## src/rtl/pipe_add_pkg.sv

```systemverilog
// Shared definitions for the pipelined-adder family: state encoding and default sizes.
// Latency: n/a (definitions only).
// Backpressure: n/a.
package pipe_add_pkg;

    // Default adder geometry, shared with the pipe_adder benches
    localparam int DEF_WIDTH = 16;
    localparam int DEF_LAT   = 4;

    // Accumulator FSM state encoding
    typedef enum logic [1:0] {
        ST_IDLE  = 2'd0,
        ST_ACCUM = 2'd1,
        ST_DONE  = 2'd2
    } acc_state_t;

endpackage

```

## src/rtl/pipe_sum_accumulator_delay.sv

```systemverilog
// Valid delay line: re-times the adder issue strobe so it lines up with the adder's output.
// Latency: exactly DEPTH cycles from i_vld to o_vld.
// Backpressure: none; the chain shifts every cycle and is cleared by reset.
module valid_delay_line #(
    parameter int DEPTH = 4
) (
    input  logic clk,
    input  logic rst,
    input  logic i_vld,
    output logic o_vld
);

    logic [DEPTH-1:0] r_shift;

    // Shift the strobe one stage per cycle; the shift form also covers DEPTH == 1
    always_ff @(posedge clk or posedge rst) begin
        if (rst) begin
            r_shift <= '0;
        end else begin
            r_shift <= (r_shift << 1) | DEPTH'(i_vld);
        end
    end

    assign o_vld = r_shift[DEPTH-1];

endmodule

```

## src/rtl/pipe_sum_accumulator.sv

```systemverilog
// Accumulates {cout,sum} from the pipelined adder over a programmed run length.
// Latency: result valid one cycle after the final aligned sample (LAT+1 after its issue).
// Backpressure: result held in DONE until out_rdy; samples arriving outside ACCUM are dropped.
// Optional feature macro: PIPE_ACC_SATURATE_EN (saturating accumulate plus sticky sat_flag).
module pipe_sum_accumulator
    import pipe_add_pkg::*;
#(
    parameter int WIDTH = DEF_WIDTH,
    parameter int LAT   = DEF_LAT,
    parameter int ACC_W = 24,
    parameter int CNT_W = 8
) (
    input  logic             clk,
    input  logic             rst,
    input  logic             issue_vld,
    input  logic [WIDTH-1:0] sum,
    input  logic             cout,
    input  logic             start,
    input  logic [CNT_W-1:0] len,
    output logic             busy,
    output logic             out_vld,
    input  logic             out_rdy,
    output logic [ACC_W-1:0] acc_out,
    output logic             drop_err
`ifdef PIPE_ACC_SATURATE_EN
    ,
    output logic             sat_flag
`endif
);

    acc_state_t       r_state;
    logic [ACC_W-1:0] r_acc;
    logic [CNT_W-1:0] r_cnt;
    logic [CNT_W-1:0] r_len;
    logic             r_out_vld;
    logic             r_busy;
    logic             r_drop_err;

    logic             w_avld;
    logic [ACC_W-1:0] w_sample;
    logic [ACC_W-1:0] w_acc_nxt;
    logic [CNT_W-1:0] w_cnt_nxt;

`ifdef PIPE_ACC_SATURATE_EN
    logic             r_sat;
    logic [ACC_W:0]   w_add_full;
    logic             w_ovf;
`endif

    // Aligned valid: the adder has no strobe of its own, so re-time issue_vld here
    valid_delay_line #(
        .DEPTH (LAT)
    ) u_dly (
        .clk   (clk),
        .rst   (rst),
        .i_vld (issue_vld),
        .o_vld (w_avld)
    );

    // Carry-extended sample, zero-padded to accumulator width
    assign w_sample  = ACC_W'({cout, sum});
    assign w_cnt_nxt = r_cnt + CNT_W'(1);

`ifdef PIPE_ACC_SATURATE_EN
    // Saturating add: an extra top bit flags overflow and clamps to all-ones
    always_comb begin
        w_add_full = {1'b0, r_acc} + {1'b0, w_sample};
        w_ovf      = w_add_full[ACC_W];
        w_acc_nxt  = w_ovf ? {ACC_W{1'b1}} : w_add_full[ACC_W-1:0];
    end
`else
    // Wrap-around add modulo 2**ACC_W
    always_comb begin
        w_acc_nxt = r_acc + w_sample;
    end
`endif

    // Run-control FSM with counter, accumulator and registered status outputs
    always_ff @(posedge clk or posedge rst) begin
        if (rst) begin
            r_state    <= ST_IDLE;
            r_acc      <= '0;
            r_cnt      <= '0;
            r_len      <= '0;
            r_out_vld  <= 1'b0;
            r_busy     <= 1'b0;
            r_drop_err <= 1'b0;
`ifdef PIPE_ACC_SATURATE_EN
            r_sat      <= 1'b0;
`endif
        end else begin
            case (r_state)
                ST_IDLE: begin
                    // No run open: any aligned sample has nowhere to go
                    if (w_avld) begin
                        r_drop_err <= 1'b1;
                    end
                    // A zero-length run would never complete, so it is not accepted
                    if (start && (len != '0)) begin
                        r_state <= ST_ACCUM;
                        r_acc   <= '0;
                        r_cnt   <= '0;
                        r_len   <= len;
                        r_busy  <= 1'b1;
`ifdef PIPE_ACC_SATURATE_EN
                        r_sat   <= 1'b0;
`endif
                    end
                end
                ST_ACCUM: begin
                    if (w_avld) begin
                        r_acc <= w_acc_nxt;
                        r_cnt <= w_cnt_nxt;
`ifdef PIPE_ACC_SATURATE_EN
                        if (w_ovf) begin
                            r_sat <= 1'b1;
                        end
`endif
                        if (w_cnt_nxt == r_len) begin
                            r_state   <= ST_DONE;
                            r_out_vld <= 1'b1;
                        end
                    end
                end
                ST_DONE: begin
                    // Result is held; late samples are dropped but do not stall the handshake
                    if (w_avld) begin
                        r_drop_err <= 1'b1;
                    end
                    if (out_rdy) begin
                        r_state   <= ST_IDLE;
                        r_out_vld <= 1'b0;
                        r_busy    <= 1'b0;
                    end
                end
                default: begin
                    r_state   <= ST_IDLE;
                    r_out_vld <= 1'b0;
                    r_busy    <= 1'b0;
                end
            endcase
        end
    end

    assign busy     = r_busy;
    assign out_vld  = r_out_vld;
    assign acc_out  = r_acc;
    assign drop_err = r_drop_err;
`ifdef PIPE_ACC_SATURATE_EN
    assign sat_flag = r_sat;
`endif

endmodule

```

## config.mk

```make
export PLATFORM = ihp-sg13g2
export DESIGN_NAME = pipe_sum_accumulator
export DESIGN_NICKNAME = d
export VERILOG_FILES = /design/src/rtl/pipe_add_pkg.sv /design/src/rtl/pipe_sum_accumulator_delay.sv /design/src/rtl/pipe_sum_accumulator.sv
export SDC_FILE = /design/constraint.sdc
export NUM_CORES = 1
export LEC_CHECK = 0
export BUFFER_PORTS_ARGS = -buffer_cell sg13g2_buf_2
export CAP_MARGIN = 20
export CORE_ASPECT_RATIO = 0.5
export CORE_MARGIN = 30
export CORE_UTILIZATION = 42
export CTS_CLUSTER_DIAMETER = 200
export DETAILED_ROUTE_END_ITERATION = 10
export SLEW_MARGIN = 20
export SYNTH_ARGS = -nofsm -noshare
export SYNTH_HDL_FRONTEND = slang
export SYNTH_SLANG_ARGS = --single-unit
```

## constraint.sdc

```tcl
create_clock -name clk -period 2.1 [get_ports clk]
set_input_delay 0.21 -clock clk [delete_from_list [all_inputs] [get_ports clk]]
set_output_delay 0.21 -clock clk [all_outputs]
set_load 0.03 [all_outputs]
```

* Yosys cells after proc, flatten, opt, wreduce, memory -nomap -nowiden
Index checks and enable logic that the tools add are counted.
** Operators by class
- Equality and inequality tests :: 7
- Bitwise logic cells :: 3
- Muxes and demuxes :: 17
- $add $sub $neg :: 2
- Reduce and logical (&&, ||, !) cells :: 11
** Operators by type and width (number)
- 2-to-1 mux 24 bit :: 2
- case mux 24 bit (2 select lines) :: 1
- adder 24 x 17 -> 24 bit :: 1
- 2-to-1 mux 8 bit :: 2
- case mux 8 bit (2 select lines) :: 1
- adder 8 x 1 -> 8 bit, second input constant :: 1
- equality test 8 bit :: 1
- 2-to-1 mux 2 bit :: 4
- AND reduction 4 bit :: 2
- nonzero test 8 bit :: 1
- != test 2 bit, second input constant :: 3
- case mux 1 bit (3 select lines) :: 2
- case mux 2 bit (3 select lines) :: 1
- AND reduction 3 bit :: 2
- 2-to-1 mux 1 bit :: 4
- bitwise OR 4 x 1 -> 4 bit :: 1
- AND reduction 2 bit :: 2
- equality test 2 x 1 -> 1 bit, second input constant :: 1
- equality test 2 bit, second input constant :: 1
- logical NOT 2 bit :: 1
- != test 2 x 1 -> 1 bit, second input constant :: 1
- inverter 1 bit :: 2
- nonzero test 2 bit :: 1
- OR reduction 2 bit :: 1
- logical AND 1 bit :: 1
** Storage, ports and cells
- Output and inout bits :: 27
- Register bits :: 49
- Logic and storage cells :: 48
- Input port bits :: 30

* Longest topological paths before layout
Gate-level depths: netlist (run 1).
- Depth in word-level cells :: 5
- Mapped depth :: 11
- Depth with buffers taken out :: 10

* Cells and area by module
A second synthesis (run 1) with hierarchy kept.
** Unflattened totals
- Cells, all modules :: 377
- Area, all modules :: 5626.0 µm²
** Modules (own cells, without submodules)
- pipe_sum_accumulator :: seq. area each 2204.5 µm², cells each 372, times used 1, area each 5422.8 µm²
- valid_delay_line :: seq. area each 196.0 µm², cells each 5, times used 1, area each 203.2 µm²

* Worst setup path after synthesis (run 1)
No wires, ideal clock.
- Kind :: register to register
- Start point :: reg r_acc[0] (netlist: acc_out[0])
- End point :: reg r_acc[23] (netlist: acc_out[23])
- Stages on the path, launching flop included :: 11
- Setup slack :: 0.354 ns
- Required time :: 1.976 ns
- Period minus slack after synthesis :: 1.746 ns
- Library setup time :: 0.124 ns
- Data arrival time :: 1.622 ns
- Path buffers :: 0
- Cells stage by stage :: dfrbpq_1 and2_2 a221oi_1 o21ai_1 a221oi_1 o21ai_1 nand3_1 a21oi_2 nand4_1 xor2_1 nor2_1
** On the way
- Word-level cells in the longest chain between the ends :: 3
** Ends and longest elaborated chain
- start: declaration :: line pipe_sum_accumulator.sv:32 : logic [ACC_W-1:0] r_acc;
- start signal: assignment :: line pipe_sum_accumulator.sv:112 : r_acc <= w_acc_nxt;
- adder 24 x 17 -> 24 bit :: line pipe_sum_accumulator.sv:74 : w_acc_nxt = r_acc + w_sample;
- 2-to-1 mux 24 bit :: line pipe_sum_accumulator.sv:111 : if (w_avld) begin
- case mux 24 bit (2 select lines) :: line pipe_sum_accumulator.sv:92 : case (r_state)
Every way passes these cells. The select of a mux whose other input is x is not followed.
A chain may end at the register's enable or synchronous reset.

* Worst setup path in the final report (run 1)
- Start point :: reg r_acc[0] (netlist: acc_out[0])
- End point :: reg r_acc[9] (netlist: acc_out[9])
Same word-level chain as after synthesis.

==> summary.txt, run 1 <==
Layout
  • Fill cells: 758
  • Share of layout cells above drive strength 1: 14.5%
  • Commonest cells after routing, fill and taps aside: 57 x o21ai_1, 56 x buf_2, 49 x dfrbpq_1
  • Area growth from synthesis to layout: 15.2%
  • N_diodes: 0
  • Most common cell after layout, fill and taps aside: o21ai_1
  • Final #Nets: 494

Worst setup path
  • CP Capture Type: flip-flop
  • Arr. time, crit path: 1.94 ns
  • Startpoint types: flip-flop
  • Worst EP required: 2.15 ns
  • Setup Crit Path Kind: flip-flop to flip-flop
  • Worst Path Max Fanout: 6

Floorplan
  • Core Region: 12900 um2
  • Rows: 21
  • Die height: 142 um
  • Initial core utilization: 43.3%
  • Die area: 31600 um2
  • Ports: 57
  • TAP cells: 0
  • DIE WIDTH: 223 um

Yosys
  • Netlist Area Pre-Place: 5600 um2
  • Top post-synthesis cells by area: dfrbpq_1 43%, o21ai_1 9.2%, nor2_1 5.1%
  • Yosys cell types: 28
  • Avg Inst Size Synth: 14.6 um2
  • Sequential share of the synthesized area: 42.9%
  • Synth Register Bits: 49
  • Multiplexer share of the synthesized area: 3.57%
  • Syn_nets: 414
  • Cells after synthesis: 384
  • Simple-gate share of the synthesized area: 24.5%
  • Largest family of logic cells by synthesized area: simple AND/OR/NAND/NOR gates
  • Post-synth top area cell: dfrbpq_1
  • Yosys top cell area share: 42.9%
  • Post-synthesis xor/xnor area fraction: 4.67%
  • YS warnings: 1
  • Compound-cell area share of the yosys netlist: 21.1%

Drt
  • DRT iter0 DRCs: 119
  • First drt pass iteration count: 4
  • Vias: 2796
  • Routed wire length: 11400 um
  • Metal4 wire len: 214 um
  • Metal3 routed WL: 5050 um
  • Vias per cell: 5.96
  • Wl on Metal2: 6100 um
  • Final ANT Viol Nets: 0
  • DRC viols: 0
  • Wire per inst: 24.2 um

Power
  • Leakage: 436 nW
  • PD cells: 595 nW/um2
  • VDD IR max: 0.00707 V

Clock tree
  • CTS Buf Count: 9
  • Root buffer cell: buf_8
  • CTS Buffer Depth: 2
  • Clock-pin slew on the worst setup and hold paths: 0.03 ns
  • CTS tree: done
  • Later-pin clock latency in the skew report: 0.18 ns
  • Htree depth: 3
  • Resized Gates After CTS: 0
  • Clock sinks: 49

STA
  • Setup_tns: 0 ns
  • Fin. max-slew vios: 0
  • Tcrit/Tclk final: 89.7%
  • RSZ-0062 raised after global routing: false
  • Worst Clk Skew: 0.00365 ns
  • F_max: 531 MHz
  • Hold violation count in the final report: 0
  • Max-fanout violation count: 0
  • Rel. slew slack: 87.1%
  • Final Setup Violations: 0
  • Tmin final: 1.88 ns
  • Final Worst Setup Slack: 0.216 ns
  • Slew @ Worst Pin: 0.323 ns

Place
  • Pre-CTS setup slack: 0.144 ns
  • Placer Congestion: 0.510
  • Port bufs: 56
  • Post-DP HPWL: 9040 um

GRT
  • Largest net degree at the start of global routing: 9
  • Overflow after GRT: 0
  • All-layer global routing usage: 4.75%
  • Initial antenna violation count: 0
  • Vias in the first global route: 2830
  • First-pass GRT wire length: 17400 um

Flow run
  • Max Cap Viol: 0

Run status
  • Status: complete, no violations

Worst hold path
  • HP Class: input port to flip-flop
==> metal layers <==
metal / vias up / part of all wire, % / GRT usage, %
Metal3: 36 / 44 / 8.01
Metal5: - / 0 / 0
Metal2: 1208 / 54 / 11.4
Metal4: 0 / 1.9 / 0
Metal1: 1552 / - / -
==> cells in the mapped netlist <==
cell and instances:
a221oi_1 7, and4_1 2, buf_2 1, nand2_1 37, inv_1 17, xnor2_1 9, or3_1 6, mux2_1 11
a22oi_1 7, nand2b_1 4, or2_1 6, nor2_1 39, o21ai_1 57, and2_2 1, a21o_1 18, nand4_1 2
dfrbpq_1 49, xor2_1 9, or2_2 1, and2_1 12, and3_1 1, nand3_1 15, nor2b_1 11, buf_1 11
a21oi_1 27, a21oi_2 1, nor4_1 7, nor3_1 16
==> state kept, by name, indices dropped and copies added (netlist names) <==
name           count
r_state            2
u_dly.r_shift      4
busy               1
drop_err           1
r_cnt              8
r_len              8
acc_out           24
out_vld            1
==> through the flow <==
stage | utilization, % | power (W) | hold slack, ns | instance area, um2 | std cells
6_report | 49.9 | 0.00384 | 0.121 | 6450 | 469
5_1_grt | 49.9 | 0.00406 | 0.0982 | 6450 | 469
4_1_cts | 49.9 | 0.00386 | 0.107 | 6440 | 468
3_5_place_dp | 47.9 | 0.00328 | 0.184 | 6190 | 452
3_3_place_gp | 47.9 | 0.00327 | 0.186 | 6190 | 452
2_1_floorplan | - | 0.00287 | 0.184 | 5600 | 384
==> power by group <==
part	switching, W	internal, W	total [W]
sequential	0.000204	0.00168	0.00188
combinational	0.000803	0.000582	0.00139
clock	0.000245	0.000325	0.000571
total	0.00125	0.00258	0.00384
==> cell families after synthesis <==
kind of cell / after synthesis
AOI/OAI and AO/OA: 117
DFF: 49
and+or+nand+nor: 160
xor gates and xnor gates: 18
buffers and inverters: 29
muxes: 11
==> final timing paths <==
| check | startpoint | to | cells past startpoint | slack [ns] |
|---|---|---|---|---|
| worst min-delay path | issue_vld | u_dly.r_shift[0] | 1 | 0.12 |
| worst min register to register | u_dly.r_shift[0] | u_dly.r_shift[1] | 0 | 0.19 |
| max in group asynchronous | rst | r_state[0] | 4 | 1.25 |
| worst max register to register | acc_out[0] | acc_out[9] | 10 | 0.22 |
| worst max-delay path | acc_out[0] | acc_out[9] | 10 | 0.22 |
| min in group asynchronous | rst | u_dly.r_shift[0] | 2 | 0.31 |
==> worst max-delay path, stage by stage, from the launching register on <==
cell	delay, ns
dfrbpq_1	0.20
and2_2	0.13
a221oi_1	0.12
o21ai_1	0.23
a21oi_1	0.18
o21ai_1	0.13
a21oi_1	0.12
o21ai_1	0.27
nand3_1	0.17
a21o_1	0.14
a22oi_1	0.07
==> cell type report <==
| type | count | area (um2) | area share (%) |
|---|---|---|---|
| Multi-Input combinational cell | 306 | 3010 | 46.7 |
| Sequential cell | 49 | 2400 | 37.2 |
| Clock buffer | 9 | 212 | 3.29 |
| Timing Repair Buffer | 81 | 689 | 10.7 |
| Clock inverter | 7 | 38.1 | 0.591 |
| Inverter | 17 | 92.5 | 1.44 |
==> repair_timing <==
action / CTS / global route
hold endpoints to repair: 0 / 0
setup endpoints to repair: 0 / 2
hold buffers: 0 / 0
setup buffers: 0 / 1
Note: power is estimated with default switching activity, not from simulation.
==> run 2, diff against run 1 <==
REMOVE_ABC_BUFFERS = 1   (was unset)
==> run 2 against run 1 <==
  * Power shrank 0.19%
  * Fmax decreased by 0.88%
  * Final cell count is 0.21% lower
  * Routed wire length shrank 0.33%
  * Cell area decreased by 0.11%
  * Count of clock-buffer cells in the layout unchanged
  * Non-clock buffer count is 1 lower
  * Worst setup slack worse by 0.017 ns
  * Global-route usage grew 0.055 points
  * Die area did not move
  * Largest power group unchanged
==> summary.txt, run 2 (synthesis gave the netlist of run 1 again) <==
Clock tree
  • Root buffer cell: buf_8
  • Hold_buf cts: 0 (unchanged)
  • Post CTS Setup Buffer Count: 0 (unchanged)
  • Clock sinks: 49 (unchanged)
  • CTS tree: done
  • CTS Buffer Depth: 2 (unchanged)
  • Resized Gates After CTS: 0 (unchanged)
  • Clock-pin slew on the worst setup and hold paths: 0.04 ns (about the same)
  • Htree depth: 3 (unchanged)
  • CTS Buf Count: 9 (unchanged)
  • Later-pin clock latency in the skew report: 0.18 ns (about the same)

STA
  • Final Setup Violations: 0 (unchanged)
  • Slew @ Worst Pin: 0.279 ns (-0.0440 ns)
  • Fin. max-slew vios: 0 (unchanged)
  • Final Worst Setup Slack: 0.199 ns (-0.0168 ns)
  • RSZ-0062 raised after global routing: false
  • Worst Clk Skew: 0.00614 ns (+0.00249 ns)
  • Tmin final: 1.90 ns (+0.0168 ns)
  • Rel. slew slack: 88.9% (+1.8 points)
  • Hold violation count in the final report: 0 (unchanged)
  • F_max: 526 MHz (-0.88%)
  • Tcrit/Tclk final: 90.5% (+0.80 points)
  • Max-fanout violation count: 0 (unchanged)
  • Setup_tns: 0 ns (unchanged)

Worst setup path
  • Startpoint types: flip-flop
  • Critical Path Max Stage Delay: 0.23 ns (-0.04 ns)
  • R2R depth: 10 (unchanged)
  • Worst EP required: 2.16 ns (about the same)
  • CP max-delay cell: o21ai_1
  • CP Cell Sequence: and2_2 -> a221oi_1 -> o21ai_1 -> a221oi_1 -> o21ai_1 -> nand2_1 -> o21ai_1 -> a21oi_1 -> o21ai_1 -> o21ai_1
  • CP top delay family: compound AO/OA/AOI/OAI gates
  • Critical Path Most Common Cell: o21ai_1
  • CP Capture Type: flip-flop
  • Stages on the worst setup path: 10 (unchanged)
  • CP Buf/Inv Count: 0 (unchanged)
  • Setup Crit Path Kind: flip-flop to flip-flop
  • Arr. time, crit path: 1.96 ns (+0.02 ns)
  • Worst Path Max Fanout: 4 (-2)

Flow run
  • Max Cap Viol: 0 (unchanged)

Place
  • Pre-CTS setup slack: 0.151 ns (+0.00636 ns)
  • Post-DP HPWL: 9130 um (+1.0%)
  • Placer Congestion: 0.508 (-0.24%)
  • Port bufs: 56 (unchanged)

Layout
  • Fill cells: 783 (+3.3%)
  • Most common cell after layout, fill and taps aside: o21ai_1
  • Commonest cells after routing, fill and taps aside: 57 x o21ai_1, 56 x buf_2, 49 x dfrbpq_1
  • N_diodes: 0 (unchanged)
  • Share of layout cells above drive strength 1: 14.5% (+0.031 points)
  • Area growth from synthesis to layout: 15.1%
  • Final #Nets: 493 (-0.20%)
  • Max FFs per register: 24 (unchanged)

Power
  • VDD IR max: 0.00522 V (-26%)
  • PD cells: 595 nW/um2 (about the same)
  • Leakage: 432 nW (-0.84%)

Floorplan
  • Ports: 57 (unchanged)
  • Rows: 21 (unchanged)
  • DIE WIDTH: 223 um (unchanged)
  • Die height: 142 um (unchanged)
  • Core Region: 12900 um2 (unchanged)
  • TAP cells: 0 (unchanged)
  • Initial core utilization: 43.3% (unchanged)
  • Die area: 31600 um2 (unchanged)

Drt
  • Vias: 2816 (+0.72%)
  • Wire per inst: 24.2 um (-0.12%)
  • DRC viols: 0 (unchanged)
  • Vias per cell: 6.02 (+0.93%)
  • First drt pass iteration count: 4 (unchanged)
  • DRT iter0 DRCs: 102 (-14%)
  • Final ANT Viol Nets: 0 (unchanged)
  • Routed wire length: 11300 um (-0.33%)

Run status
  • Status: complete, no violations

Worst hold path
  • HP Class: input port to flip-flop
  • Hold Path Depth: 1 (unchanged)

GRT
  • Overflow after GRT: 0 (unchanged)
  • All-layer global routing usage: 4.80% (+0.055 points)
  • Initial antenna violation count: 0 (unchanged)
  • Largest net degree at the start of global routing: 9 (unchanged)
  • Vias in the first global route: 2911 (+2.9%)
  • First-pass GRT wire length: 17800 um (+2.6%)
-- run 2: changes by cell type in the layout (fill, tap and decap cells not counted) --
cell / before / now
buf_1: 25 / 24
-- run 2: final cells by class --
| class | instances | area, um2 | share of cell area [%] |
|---|---|---|---|
| flip-flops and latches | 49 | 2400 | 37.3 |
| clock inverters | 7 | 38.1 | 0.592 |
| multi-input cells | 306 | 3010 | 46.8 |
| clock buffers | 9 | 212 | 3.30 |
| repair buffers | 80 | 682 | 10.6 |
| inverters | 17 | 92.5 | 1.44 |
-- run 2: worst reg2reg max path, stage delays in order, from the launching register on --
cell and delay, ns:
dfrbpq_1 0.21, and2_2 0.13, a221oi_1 0.12, o21ai_1 0.23, a221oi_1 0.21, o21ai_1 0.22
nand2_1 0.18, o21ai_1 0.22, a21oi_1 0.11, o21ai_1 0.10, o21ai_1 0.05
-- run 2: final timing paths --
check | startpoint | end | slack (ns)
worst min register to register | u_dly.r_shift[2] | u_dly.r_shift[3] | 0.19
worst max-delay path | acc_out[0] | acc_out[18] | 0.20
min in group asynchronous | rst | acc_out[22] | 0.31
max in group asynchronous | rst | u_dly.r_shift[1] | 1.29
worst max register to register | acc_out[0] | acc_out[18] | 0.20
worst min-delay path | issue_vld | u_dly.r_shift[0] | 0.12
-- run 2: per-layer routing --
metal	track usage [%]	wire length [um]
Metal5	0	0
Metal4	0	186
Metal3	8.33	5180
Metal2	11.2	5960
-- run 2: metrics by stage --
stage                     util (%)  cells  cell area, um2  hold slack [ns]  power [W]
after floorplan                  -    372            5510            0.184    0.00286
after global placement        47.9    452            6190            0.185    0.00326
after detailed placement      47.9    452            6190            0.184    0.00328
after CTS                     49.9    468            6440            0.104    0.00386
after global routing          49.9    468            6440           0.0924    0.00405
final                         49.9    468            6440            0.116    0.00383
-- run 2: power breakdown --
part           total, W  internal [W]  switching (W)
combinational   0.00137      0.000578       0.000794
clock          0.000576      0.000326       0.000250
sequential      0.00188       0.00168       0.000205
